[config.mk]
export PLATFORM = ihp-sg13g2
export DESIGN_NAME = comma_aligner_10b_flat
export DESIGN_NICKNAME = d
export VERILOG_FILES = /design/src/rtl/serdes_pkg.sv /design/src/rtl/comma_aligner_10b_if.sv /design/src/rtl/comma_aligner_10b_comma_detect.sv /design/src/rtl/comma_aligner_10b.sv /design/src/flat_wrapper.sv
export SDC_FILE = /design/constraint.sdc
export NUM_CORES = 1
export LEC_CHECK = 0
export BUFFER_PORTS_ARGS = -buffer_cell sg13g2_buf_4
export CAP_MARGIN = 0
export CORE_MARGIN = 22
export CORE_UTILIZATION = 35
export CTS_CLUSTER_SIZE = 5
export DETAILED_ROUTE_END_ITERATION = 8
export PLACE_DENSITY = 0.62
export SLEW_MARGIN = 5
export SYNTH_ARGS = -nofsm -noshare
export SYNTH_HDL_FRONTEND = slang
export SYNTH_SLANG_ARGS = --single-unit
[constraint.sdc]
create_clock -name clk -period 1.1 [get_ports clk]
set_input_delay 0.055 -clock clk [delete_from_list [all_inputs] [get_ports clk]]
set_output_delay 0.055 -clock clk [all_outputs]
set_load 0.02 [all_outputs]
[src/rtl/serdes_pkg.sv]
// Shared definitions for the 10-bit comma/8b10b serdes path (TX encoder and RX aligner).
package serdes_pkg;

    localparam int SYM_BITS = 10;

    // K28.5 comma prefixes as they sit in sr[6:0] (sr[0] = oldest bit).
    localparam logic [6:0] COMMA_P7 = 7'b1111100;
    localparam logic [6:0] COMMA_N7 = 7'b0000011;

    typedef enum logic [1:0] {
        HUNT,
        CHECK,
        LOCKED
    } align_state_t;

    // Symbol phase counter step, wrapping after the last bit of a symbol.
    function automatic logic [3:0] phase_next(input logic [3:0] ph);
        return (ph == 4'(SYM_BITS - 1)) ? 4'd0 : ph + 4'd1;
    endfunction

endpackage

[src/rtl/comma_aligner_10b_if.sv]
// Serial-in / aligned-symbol-out bundle between the line side and the 8b10b decoder.
interface comma_aligner_10b_if;
    import serdes_pkg::*;

    logic                serial_in;
    logic [SYM_BITS-1:0] sym_out;
    logic                sym_valid;
    logic                sym_is_comma;
    logic                locked;
    logic                align_err;

    modport master (
        output serial_in,
        input  sym_out, sym_valid, sym_is_comma, locked, align_err
    );

    modport slave (
        input  serial_in,
        output sym_out, sym_valid, sym_is_comma, locked, align_err
    );

endinterface

[src/rtl/comma_aligner_10b_comma_detect.sv]
// Combinational K28.5 comma detector over a 10-bit receive window (bit 0 oldest).
module comma_detect
    import serdes_pkg::*;
(
    input  logic [SYM_BITS-1:0] window,
    output logic                is_comma
);

    // Only the 7-bit comma prefix decides; the tail of the symbol is don't-care.
    logic unused_tail;
    assign unused_tail = ^window[SYM_BITS-1:7];

    assign is_comma = (window[6:0] == COMMA_P7) || (window[6:0] == COMMA_N7);

endmodule

[src/rtl/comma_aligner_10b.sv]
// RX comma aligner: finds K28.5 boundaries in the serial stream, runs the
// hunt/check/locked state machine and emits word-aligned 10-bit symbols.
module comma_aligner_10b
    import serdes_pkg::*;
#(
    parameter int LOCK_COMMAS    = 3,
    parameter int MISALIGN_LIMIT = 2,
    parameter int COMMA_TIMEOUT  = 32
) (
    input logic               clk,
    input logic               rst,
    comma_aligner_10b_if.slave bus
);

    localparam int GOOD_W = $clog2(LOCK_COMMAS + 1);
    localparam int MIS_W  = $clog2(MISALIGN_LIMIT + 1);
    localparam int TMR_W  = $clog2(COMMA_TIMEOUT + 1);

    // Saturating increment toward a limit; counters never wrap.
    function automatic int sat_inc(input int val, input int limit);
        return (val >= limit) ? limit : val + 1;
    endfunction

    logic [SYM_BITS-1:0] sr;
    logic [3:0]          ph;
    align_state_t        state;
    logic [GOOD_W-1:0]   good_cnt;
    logic [MIS_W-1:0]    mis_cnt;
    logic [TMR_W-1:0]    timer;
    logic                is_comma;

    logic [GOOD_W-1:0]   good_inc;
    logic [MIS_W-1:0]    mis_inc;
    logic [TMR_W-1:0]    timer_inc;
    logic                good_full;
    logic                mis_full;
    logic                timer_full;
    logic                boundary;

    comma_detect u_detect (
        .window   (sr),
        .is_comma (is_comma)
    );

    assign boundary   = (ph == 4'd0);
    assign good_inc   = GOOD_W'(sat_inc(int'(good_cnt), LOCK_COMMAS));
    assign mis_inc    = MIS_W'(sat_inc(int'(mis_cnt), MISALIGN_LIMIT));
    assign timer_inc  = TMR_W'(sat_inc(int'(timer), COMMA_TIMEOUT));
    assign good_full  = (int'(good_inc) >= LOCK_COMMAS);
    assign mis_full   = (int'(mis_inc) >= MISALIGN_LIMIT);
    assign timer_full = (int'(timer_inc) >= COMMA_TIMEOUT);

    // Receive shift register: newest bit enters at the top, oldest sits in sr[0].
    always_ff @(posedge clk) begin
        if (rst) begin
            sr <= '0;
        end else begin
            sr <= {bus.serial_in, sr[SYM_BITS-1:1]};
        end
    end

    // Alignment state machine with phase tracking, counters and registered outputs.
    always_ff @(posedge clk) begin
        if (rst) begin
            state            <= HUNT;
            ph               <= 4'd0;
            good_cnt         <= '0;
            mis_cnt          <= '0;
            timer            <= '0;
            bus.sym_out      <= '0;
            bus.sym_valid    <= 1'b0;
            bus.sym_is_comma <= 1'b0;
            bus.locked       <= 1'b0;
            bus.align_err    <= 1'b0;
        end else begin
            ph            <= phase_next(ph);
            bus.sym_valid <= 1'b0;
            bus.align_err <= 1'b0;
            unique case (state)
                HUNT: begin
                    if (is_comma) begin
                        // This cycle becomes the boundary, so the next phase is 1.
                        ph       <= 4'd1;
                        good_cnt <= GOOD_W'(1);
                        timer    <= '0;
                        if (LOCK_COMMAS == 1) begin
                            state      <= LOCKED;
                            bus.locked <= 1'b1;
                        end else begin
                            state <= CHECK;
                        end
                    end
                end
                CHECK: begin
                    if (is_comma && boundary) begin
                        good_cnt <= good_inc;
                        timer    <= '0;
                        mis_cnt  <= '0;
                        if (good_full) begin
                            state      <= LOCKED;
                            bus.locked <= 1'b1;
                        end
                    end else if (is_comma) begin
                        // Off-boundary comma restarts the count at the new phase.
                        bus.align_err <= 1'b1;
                        ph            <= 4'd1;
                        good_cnt      <= GOOD_W'(1);
                        timer         <= '0;
                    end else if (boundary) begin
                        timer <= timer_inc;
                        if (timer_full) begin
                            state <= HUNT;
                        end
                    end
                end
                LOCKED: begin
                    if (boundary) begin
                        bus.sym_out      <= sr;
                        bus.sym_is_comma <= is_comma;
                        bus.sym_valid    <= 1'b1;
                    end
                    if (is_comma && boundary) begin
                        timer   <= '0;
                        mis_cnt <= '0;
                    end else if (is_comma) begin
                        // Tolerate isolated slips; alignment stays until the limit.
                        bus.align_err <= 1'b1;
                        mis_cnt       <= mis_inc;
                        if (mis_full) begin
                            state      <= HUNT;
                            bus.locked <= 1'b0;
                        end
                    end else if (boundary) begin
                        timer <= timer_inc;
                        if (timer_full) begin
                            state      <= HUNT;
                            bus.locked <= 1'b0;
                        end
                    end
                end
                default: begin
                    state      <= HUNT;
                    bus.locked <= 1'b0;
                end
            endcase
        end
    end

endmodule

[src/flat_wrapper.sv]
// flat-port wrapper written by rule: the top's interface ports become plain ports
module comma_aligner_10b_flat import serdes_pkg::*;
#(
    parameter int LOCK_COMMAS    = 3,
    parameter int MISALIGN_LIMIT = 2,
    parameter int COMMA_TIMEOUT  = 32
)
  (clk, rst, bus_serial_in, bus_sym_out, bus_sym_valid, bus_sym_is_comma, bus_locked, bus_align_err);
  comma_aligner_10b_if bus_i ();
  input logic clk;
  input logic rst;
  input wire logic [$bits(bus_i.serial_in)-1:0] bus_serial_in;
  output wire logic [$bits(bus_i.sym_out)-1:0] bus_sym_out;
  output wire logic [$bits(bus_i.sym_valid)-1:0] bus_sym_valid;
  output wire logic [$bits(bus_i.sym_is_comma)-1:0] bus_sym_is_comma;
  output wire logic [$bits(bus_i.locked)-1:0] bus_locked;
  output wire logic [$bits(bus_i.align_err)-1:0] bus_align_err;
  assign bus_i.serial_in = bus_serial_in;
  assign bus_sym_out = bus_i.sym_out;
  assign bus_sym_valid = bus_i.sym_valid;
  assign bus_sym_is_comma = bus_i.sym_is_comma;
  assign bus_locked = bus_i.locked;
  assign bus_align_err = bus_i.align_err;
  comma_aligner_10b #(.LOCK_COMMAS(LOCK_COMMAS), .MISALIGN_LIMIT(MISALIGN_LIMIT), .COMMA_TIMEOUT(COMMA_TIMEOUT)) u_core (.clk(clk), .rst(rst), .bus(bus_i));
endmodule
==> impl_metrics.csv, run 1 <==
group,metric,value,unit
yosys,post_synth_main_area_contributors,"sg13g2_dfrbpq_1, sg13g2_nand2_1, sg13g2_a21oi_1, sg13g2_o21ai_1, sg13g2_nor2b_1",
die,dieArea,0.0207,mm2
clock_network,cts-root-buf,"sg13g2_buf_4",
route,first_iter_violations,68,
placement,placed_cells_incl_taps,286,
power,peakVddDrop,0.00653,V
sta,final_max_slew_viol_count,0,
grt,vias_in_the_first_global_route,1567,
clock_network,cts_max_level,3,
run_status,failed_checks,"negative setup slack",
sta,max_fanout_violation_count,0,
sta,rsz_0062_raised_after_global_routing,"true",
final_layout,most_frequent_standard_cell_in_the_layout_excluding_fill_and_tap_cells,"sg13g2_tiehi",
final_layout,num-fill-cells,612,
route,antenna_violating_nets_post_route,0,
yosys,synthesis.area,0.00350,mm2
final_layout,final_std_cells_w_o_fill,308,
critical_path,r2r.worst_path.cells,8,
route,drcViolationCount,0,
die,top_level_ports,17,
sta,skew,0.00436,ns
sta,post-route-worst-setup-slack,-0.0355,ns
sta,max_slew_margin,90.2,%
power,leakage,346,nW
clock_network,cts.sink_count,40,
critical_path,start_kind,"register",
critical_path,crit_fanout,6,
route,detailroute.via_count,1616,
die,coreArea,0.00981,mm2
sta,hold_viol_final,0,
clock_network,tritoncts_clock_tree,"built",
critical_path,regToRegEndpoint,"u_core.mis_cnt[1]$_SDFFE_PP0P_",
sta,finalSetupViolations,7,
grt,track_usage,4.12,%
final_layout,multi_input_comb_area,0.00141,mm2
final_layout,design.final.nets,313,
die,die_width,144,um
sta,final.min_clock_period,1.14,ns
die,num_tap_cells,0,
power,power_density,597,mW/mm2
critical_path,regToRegStartpoint,"u_core.sr[3]$_SDFF_PP0_",
clock_network,cts-buffers-inserted,9,
hold_path,hold_depth,3,
grt,antenna_found_initial,0,
hold_path,worstHoldPathType,"input pin to register",
yosys,synth.largest_area_cell,"sg13g2_dfrbpq_1",
hold_path,hold_path_startpoint,"rst",
final_layout,final_cell_mix,"sg13g2_tiehi, sg13g2_dfrbpq_1, sg13g2_buf_1",
grt,globalRoute.totalOverflow,0,
clock_network,clk_pin_slew_worst_paths,0.04,ns
route,wl_per_cell,19.6,um
clock_network,cts.path.max_buffers,2,
placement,io_buffer_count,16,
die,initial_core_util,35.7,%
final_layout,layout-drive-gt1-share,18.2,%
grt,grt_pass1_wl,9550,um
yosys,synth_seq_area_share,56.0,%
yosys,yosys.cell_types.count,31,
final_layout,antenna_cells,0,
sta,timing.fmax,0.881,GHz
yosys,synthesized_area_divided_by_synthesized_cell_count,17.2,um2
hold_path,whs_endpoint,"u_core.state[0]$_SDFFE_PP0P_",
critical_path,r2r_setup_slack,-0.04,ns
final_layout,flow.area_growth_from_synthesis,30.1,%
route,detailedRoute.firstPassIterationCount,4,
yosys,synth_instances,204,
critical_path,worst_setup_path_type,"register to register",
critical_path,worst-endpoint-required,1.20,ns
critical_path,arrival,1.24,ns
sta,finalHoldWorstSlack,0.0853,ns
yosys,yosys_warnings,1,
placement,placed_wire_length_estimate,4470,um
run_status,run_status,"finished with violations",
die,die_h,144,um
route,routed_via_density,5.25,
critical_path,critPathLaunch,"u_core.sr[3]$_SDFF_PP0_",
run,max_cap_violations,0,
grt,grt_start_max_net_pins,9,
placement,finalWeightedCongestion,0.480,
sta,worst_pin_slew,0.246,ns
clock_network,worstSkewPairLatency,0.23,ns
sta,finalCritPeriodShare,103,%
critical_path,crit_path_end_kind,"register",
yosys,synth_seq_cells,40,
die,floorplan.rows,26,
yosys,yosys.area.top_type_share,56.0,%
final_layout,register_area,0.00196,mm2
route,wl,6030,um
[Yosys cell counts]
cell type,instances
sg13g2_xnor2_1,1
sg13g2_nand4_1,1
sg13g2_nor2b_1,11
sg13g2_or2_1,3
sg13g2_and2_1,3
sg13g2_mux2_1,1
sg13g2_nor4_2,3
sg13g2_buf_1,8
sg13g2_or3_1,3
sg13g2_inv_1,10
sg13g2_a21oi_1,21
sg13g2_nor2_2,1
sg13g2_buf_4,1
sg13g2_o21ai_1,13
sg13g2_nand2b_1,2
sg13g2_nand3_1,4
sg13g2_a22oi_1,5
sg13g2_nor2_1,13
sg13g2_buf_8,2
sg13g2_buf_2,1
sg13g2_nand3b_1,4
sg13g2_tiehi,1
sg13g2_and3_1,1
sg13g2_a221oi_1,4
sg13g2_nor3_1,8
sg13g2_and4_1,1
sg13g2_dfrbpq_1,40
sg13g2_nor4_1,6
sg13g2_xor2_1,1
sg13g2_nand2_1,29
sg13g2_or4_1,2
[worst max-delay path: stages (launching register included)]
cell and delay, ns:
sg13g2_dfrbpq_2 0.20, sg13g2_buf_1 0.07, sg13g2_nand4_1 0.11, sg13g2_nor4_2 0.11, sg13g2_buf_2 0.14, sg13g2_or2_2 0.14
sg13g2_buf_1 0.09, sg13g2_a22oi_1 0.07, sg13g2_a21oi_2 0.09
[worst max path at each step]
stage | to | slack (ns) | cells past startpoint
3_5_place_dp | u_core.mis_cnt[0]$_SDFFE_PP0P_ | -0.13 | 6
5_1_grt | u_core.mis_cnt[0]$_SDFFE_PP0P_ | -0.1 | 8
2_1_floorplan | u_core.good_cnt[1]$_SDFFE_PP0P_ | -0.03 | 6
6_report | u_core.mis_cnt[1]$_SDFFE_PP0P_ | -0.04 | 8
3_3_place_gp | u_core.good_cnt[0]$_SDFFE_PP0P_ | -0.05 | 6
4_1_cts | u_core.mis_cnt[0]$_SDFFE_PP0P_ | -0.04 | 8
[logic make-up (layout without fill, tap and decap cells)]
| kind of cell | Yosys count | after routing | share of synthesized area (%) |
|---|---|---|---|
| AO/OA/AOI/OAI | 43 | 43 | 12.0 |
| XOR/XNOR | 2 | 2 | 0.829 |
| buffers and inverters | 22 | 87 | 5.23 |
| flip-flops | 40 | 40 | 56.0 |
| multiplexers | 1 | 1 | 0.518 |
| other | 1 | 40 | 0.207 |
| AND/OR/NAND/NOR | 95 | 95 | 25.2 |
[layout make-up]
class | count | share of cell area (%)
sequential | 40 | 43.1
timing repair buffer | 68 | 15.5
clock buffer | 9 | 2.87
multi-input combinational | 141 | 31.0
inverter | 10 | 1.19
tie | 40 | 6.37
[where the power goes]
| group | internal [W] | total, W | switching [W] |
|---|---|---|---|
| sequential | 0.00198 | 0.00199 | 0.00000762 |
| clock | 0.000299 | 0.000620 | 0.000320 |
| combinational | 0.0000442 | 0.000111 | 0.0000672 |
[timing repair]
item | in CTS | in global routing
endpoints found under the setup margin | 19 | 23
setup buffers | 5 | 7
hold endpoints to repair | 2 | 0
gates cloned | 0 | 0
resized for setup | 7 | 9
pin swaps | 6 | 11
hold buffers | 2 | 0
[per-layer routing]
layer | vias to the layer above | track usage, % | wire (um)
Metal1 | 906 | - | -
Metal5 | - | 0 | 0
Metal4 | 0 | 0 | 154
Metal3 | 37 | 5.83 | 2420
Metal2 | 673 | 11.4 | 3450
[registers in the layout, summed over array words and instances (netlist names)]
name                     flops
u_core.bus.sym_out          10
u_core.bus.sym_valid         1
u_core.sr                   10
u_core.state                 2
u_core.bus.locked            1
u_core.ph                    4
u_core.bus.sym_is_comma      1
u_core.timer                 6
u_core.mis_cnt               2
u_core.bus.align_err         1
u_core.good_cnt              2
[metrics by stage]
step	total power, W	worst slack (ns)	TNS (ns)	util (%)	instance area (um2)
4_1_cts	0.00273	-0.0424	-0.138	45.4	4450
6_report	0.00272	-0.0355	-0.156	46.4	4560
2_1_floorplan	0.00207	-0.0284	-0.0521	-	3780
3_5_place_dp	0.00210	-0.129	-1.26	43.1	4230
5_1_grt	0.00281	-0.0974	-0.955	46.4	4560
3_3_place_gp	0.00210	-0.0464	-0.267	43.1	4230
(Power assumes the default switching activity.)
==> run 2, diff against run 1 <==
--- a/config.mk
+++ b/config.mk
@@ -5,13 +5,13 @@
 export SDC_FILE = /design/constraint.sdc
 export NUM_CORES = 1
 export LEC_CHECK = 0
-export BUFFER_PORTS_ARGS = -buffer_cell sg13g2_buf_4
 export CAP_MARGIN = 0
 export CORE_MARGIN = 22
 export CORE_UTILIZATION = 35
 export CTS_CLUSTER_SIZE = 5
 export DETAILED_ROUTE_END_ITERATION = 8
-export PLACE_DENSITY = 0.62
+export DONT_BUFFER_PORTS = 1
+export PLACE_DENSITY = 0.59
 export SLEW_MARGIN = 5
 export SYNTH_ARGS = -nofsm -noshare
 export SYNTH_HDL_FRONTEND = slang
==> run 2 against run 1 <==
Against the previous run: the flow finishes with violations (negative hold slack, negative setup slack); via count is 3.5% lower; global-route usage is 0.081 points higher; core utilization is 1.6 points lower; first-iteration DRC count is 7.4% higher; flip-flop and latch count stayed put; cell area is 3.4% lower; register-to-register slack hardly changed; final cell count is 7.8% lower; critical endpoint is now u_core.timer[1]$_SDFFE_PP0P_.
==> impl_metrics.csv, run 2 (synthesized netlist as in run 1, its figures left out) <==
group,metric,value,unit
critical_path,worstPathCellList,"nand4_1 > nor4_2 > buf_1 > nor4_2 > buf_8 > or3_1 > a21oi_2",
clock_network,cts_max_level,3,
clock_network,tritoncts_clock_tree,"built",
critical_path,crit_path_end_kind,"register",
sta,worst_pin_slew,0.252,ns
grt,grt_start_max_net_pins,36,
power,switching_share,13.8,%
run_status,failed_checks,"negative hold slack, negative setup slack",
sta,timing.fmax,0.881,GHz
critical_path,path_common_cell,"sg13g2_nor4_2",
die,initial_core_util,35.7,%
clock_network,cts-buffers-inserted,9,
power,peakVddDrop,0.00610,V
final_layout,most_frequent_standard_cell_in_the_layout_excluding_fill_and_tap_cells,"sg13g2_tiehi",
critical_path,crit_fanout,6,
route,antenna_violating_nets_post_route,0,
placement,finalWeightedCongestion,0.483,
final_layout,layout_top_registers,"u_core.bus.sym_out x10, u_core.sr x10, u_core.timer x6",
sta,finalSetupViolations,9,
power,finalPower,0.00269,W
critical_path,critPathLaunch,"u_core.sr[3]$_SDFF_PP0_",
die,die_width,144,um
die,coreArea,0.00981,mm2
critical_path,regToRegStartpoint,"u_core.sr[3]$_SDFF_PP0_",
critical_path,r2r.worst_path.cells,7,
critical_path,cp.depth,7,
power,power.clock.fraction,22.7,%
placement,placed_cells_incl_taps,258,
clock_network,cts_hold_buf,11,
critical_path,regToRegEndpoint,"u_core.timer[1]$_SDFFE_PP0P_",
sta,finalCritPeriodShare,103,%
final_layout,final_cell_mix,"sg13g2_tiehi, sg13g2_dfrbpq_1, sg13g2_nand2_1",
grt,vias_in_the_first_global_route,1666,
placement,detailed_place.area,0.00390,mm2
final_layout,register_area,0.00197,mm2
power,power.internal,0.00232,W
final_layout,layout-drive-gt1-share,15.5,%
sta,post-route-worst-setup-slack,-0.0352,ns
sta,finalHoldWorstSlack,-0.119,ns
critical_path,worst_setup_path_type,"register to register",
sta,hold_viol_final,23,
run_status,run_status,"finished with violations",
grt,antenna_found_initial,0,
critical_path,crit_slowest_cell,"sg13g2_nor4_2",
sta,max_slew_margin,90.0,%
placement,placed_wire_length_estimate,4130,um
final_layout,layout.cell_area.non_filler,0.00440,mm2
critical_path,worst-endpoint-required,1.20,ns
clock_network,clk_pin_slew_worst_paths,0.04,ns
final_layout,design.final.nets,289,
final_layout,multi_input_comb_area,0.00145,mm2
power,leakage,354,nW
route,wl,5940,um
final_layout,num-fill-cells,606,
hold_path,worstHoldPathType,"input pin to register",
grt,globalRoute.totalOverflow,0,
critical_path,start_kind,"register",
clock_network,cts.sink_count,40,
critical_path,arrival,1.23,ns
die,die_h,144,um
grt,grt_pass1_wl,9720,um
run,max_cap_violations,0,
sta,skew,0.00445,ns
power,seq_power_share,74.1,%
route,first_iter_violations,73,
route,detailroute.via_count,1560,
critical_path,critical_path.max_stage_delay,0.21,ns
sta,final_max_slew_viol_count,0,
sta,final.min_clock_period,1.14,ns
die,dieArea,0.0207,mm2
grt,track_usage,4.20,%
final_layout,antenna_cells,0,
sta,max_fanout_violation_count,0,
die,top_level_ports,17,
route,drcViolationCount,0,
placement,io_buffer_count,0,
final_layout,flow.area_growth_from_synthesis,25.7,%
clock_network,cts.path.max_buffers,2,
clock_network,worstSkewPairLatency,0.23,ns
power,power_density,611,mW/mm2
route,routed_via_density,5.49,
critical_path,r2r_setup_slack,-0.04,ns
die,floorplan.rows,26,
power,switching_power,0.000371,W
final_layout,final_std_cells_w_o_fill,284,
critical_path,path_delay_family,"simple AND/OR/NAND/NOR gates",
clock_network,cts-root-buf,"sg13g2_buf_4",
die,num_tap_cells,0,
critical_path,worst_setup_path_endpoint,"u_core.timer[1]$_SDFFE_PP0P_",
route,detailedRoute.firstPassIterationCount,4,
power,power_frac_comb,3.2,%
route,wl_per_cell,20.9,um
sta,rsz_0062_raised_after_global_routing,"true",
critical_path,cp.buffers_inverters,2,
[run 2: changes by cell type in the layout (fill, tap and decap cells not counted), sizes merged]
cell and delta:
dlygate4sd3 +9, buf -33
[run 2: repair_timing]
item	4_1_cts	5_1_grt
pin swaps	3	18
resized for setup	7	21
endpoints found under the setup margin	14	29
endpoints found under the hold margin	34	22
setup buffers	5	3
[run 2: how the worst min path moves through the flow]
stage | from | endpoint | slack [ns] | depth (start not counted)
5_1_grt | rst | u_core.ph[1]$_SDFF_PP0_ | -0.12 | 1
4_1_cts | rst | u_core.bus.sym_out[2]$_SDFFE_PP0P_ | -0.11 | 1
2_1_floorplan | bus_serial_in | u_core.sr[9]$_SDFF_PP0_ | 0.15 | 1
3_3_place_gp | rst | u_core.mis_cnt[0]$_SDFFE_PP0P_ | 0.13 | 1
3_5_place_dp | rst | u_core.sr[1]$_SDFF_PP0_ | 0.13 | 1
6_report | rst | u_core.ph[0]$_SDFF_PP0_ | -0.12 | 1
[run 2: worst register-to-register path, stage delays in order (launching register included)]
cell and delay, ns:
sg13g2_dfrbpq_2 0.20, sg13g2_nand4_1 0.13, sg13g2_nor4_2 0.21, sg13g2_buf_1 0.13, sg13g2_nor4_2 0.05, sg13g2_buf_8 0.09
sg13g2_or3_1 0.14, sg13g2_a21oi_2 0.07
[run 2: cell type report]
| type | count | share of cell area [%] |
|---|---|---|
| repair buffers | 44 | 11.5 |
| tie cells | 40 | 6.60 |
| flip-flops and latches | 40 | 44.7 |
| inverters | 10 | 1.24 |
| multi-input cells | 141 | 33.0 |
| clock buffers | 9 | 2.97 |
[run 2: per-layer routing]
layer	part of all wire, %	wire length (um)	up-vias	track usage (%)
Metal1	-	-	859	-
Metal2	53	3170	676	9.85
Metal3	44	2610	23	7.14
Metal4	2.6	155	2	0.155
Metal5	0.051	3	-	0
[run 2: per-stage QoR]
| step | util (%) | setup TNS (ns) | worst slack, ns |
|---|---|---|---|
| detailed placement | 39.7 | -0.292 | -0.0620 |
| finish | 44.9 | -0.177 | -0.0352 |
| global placement | 39.7 | -0.0764 | -0.0202 |
| CTS | 43.4 | 0 | 0.000650 |
| global route | 44.9 | -1.70 | -0.122 |
| floorplan | - | -0.0521 | -0.0284 |
[run 2: power groups by stage]
stage               Sequential, W  Clock (W)  Combinational (W)
detailed placement        0.00201          0          0.0000691
global placement          0.00201          0          0.0000681
finish                    0.00199   0.000610          0.0000858
global route              0.00199   0.000689          0.0000958
floorplan                 0.00201          0          0.0000585
CTS                       0.00199   0.000637          0.0000778
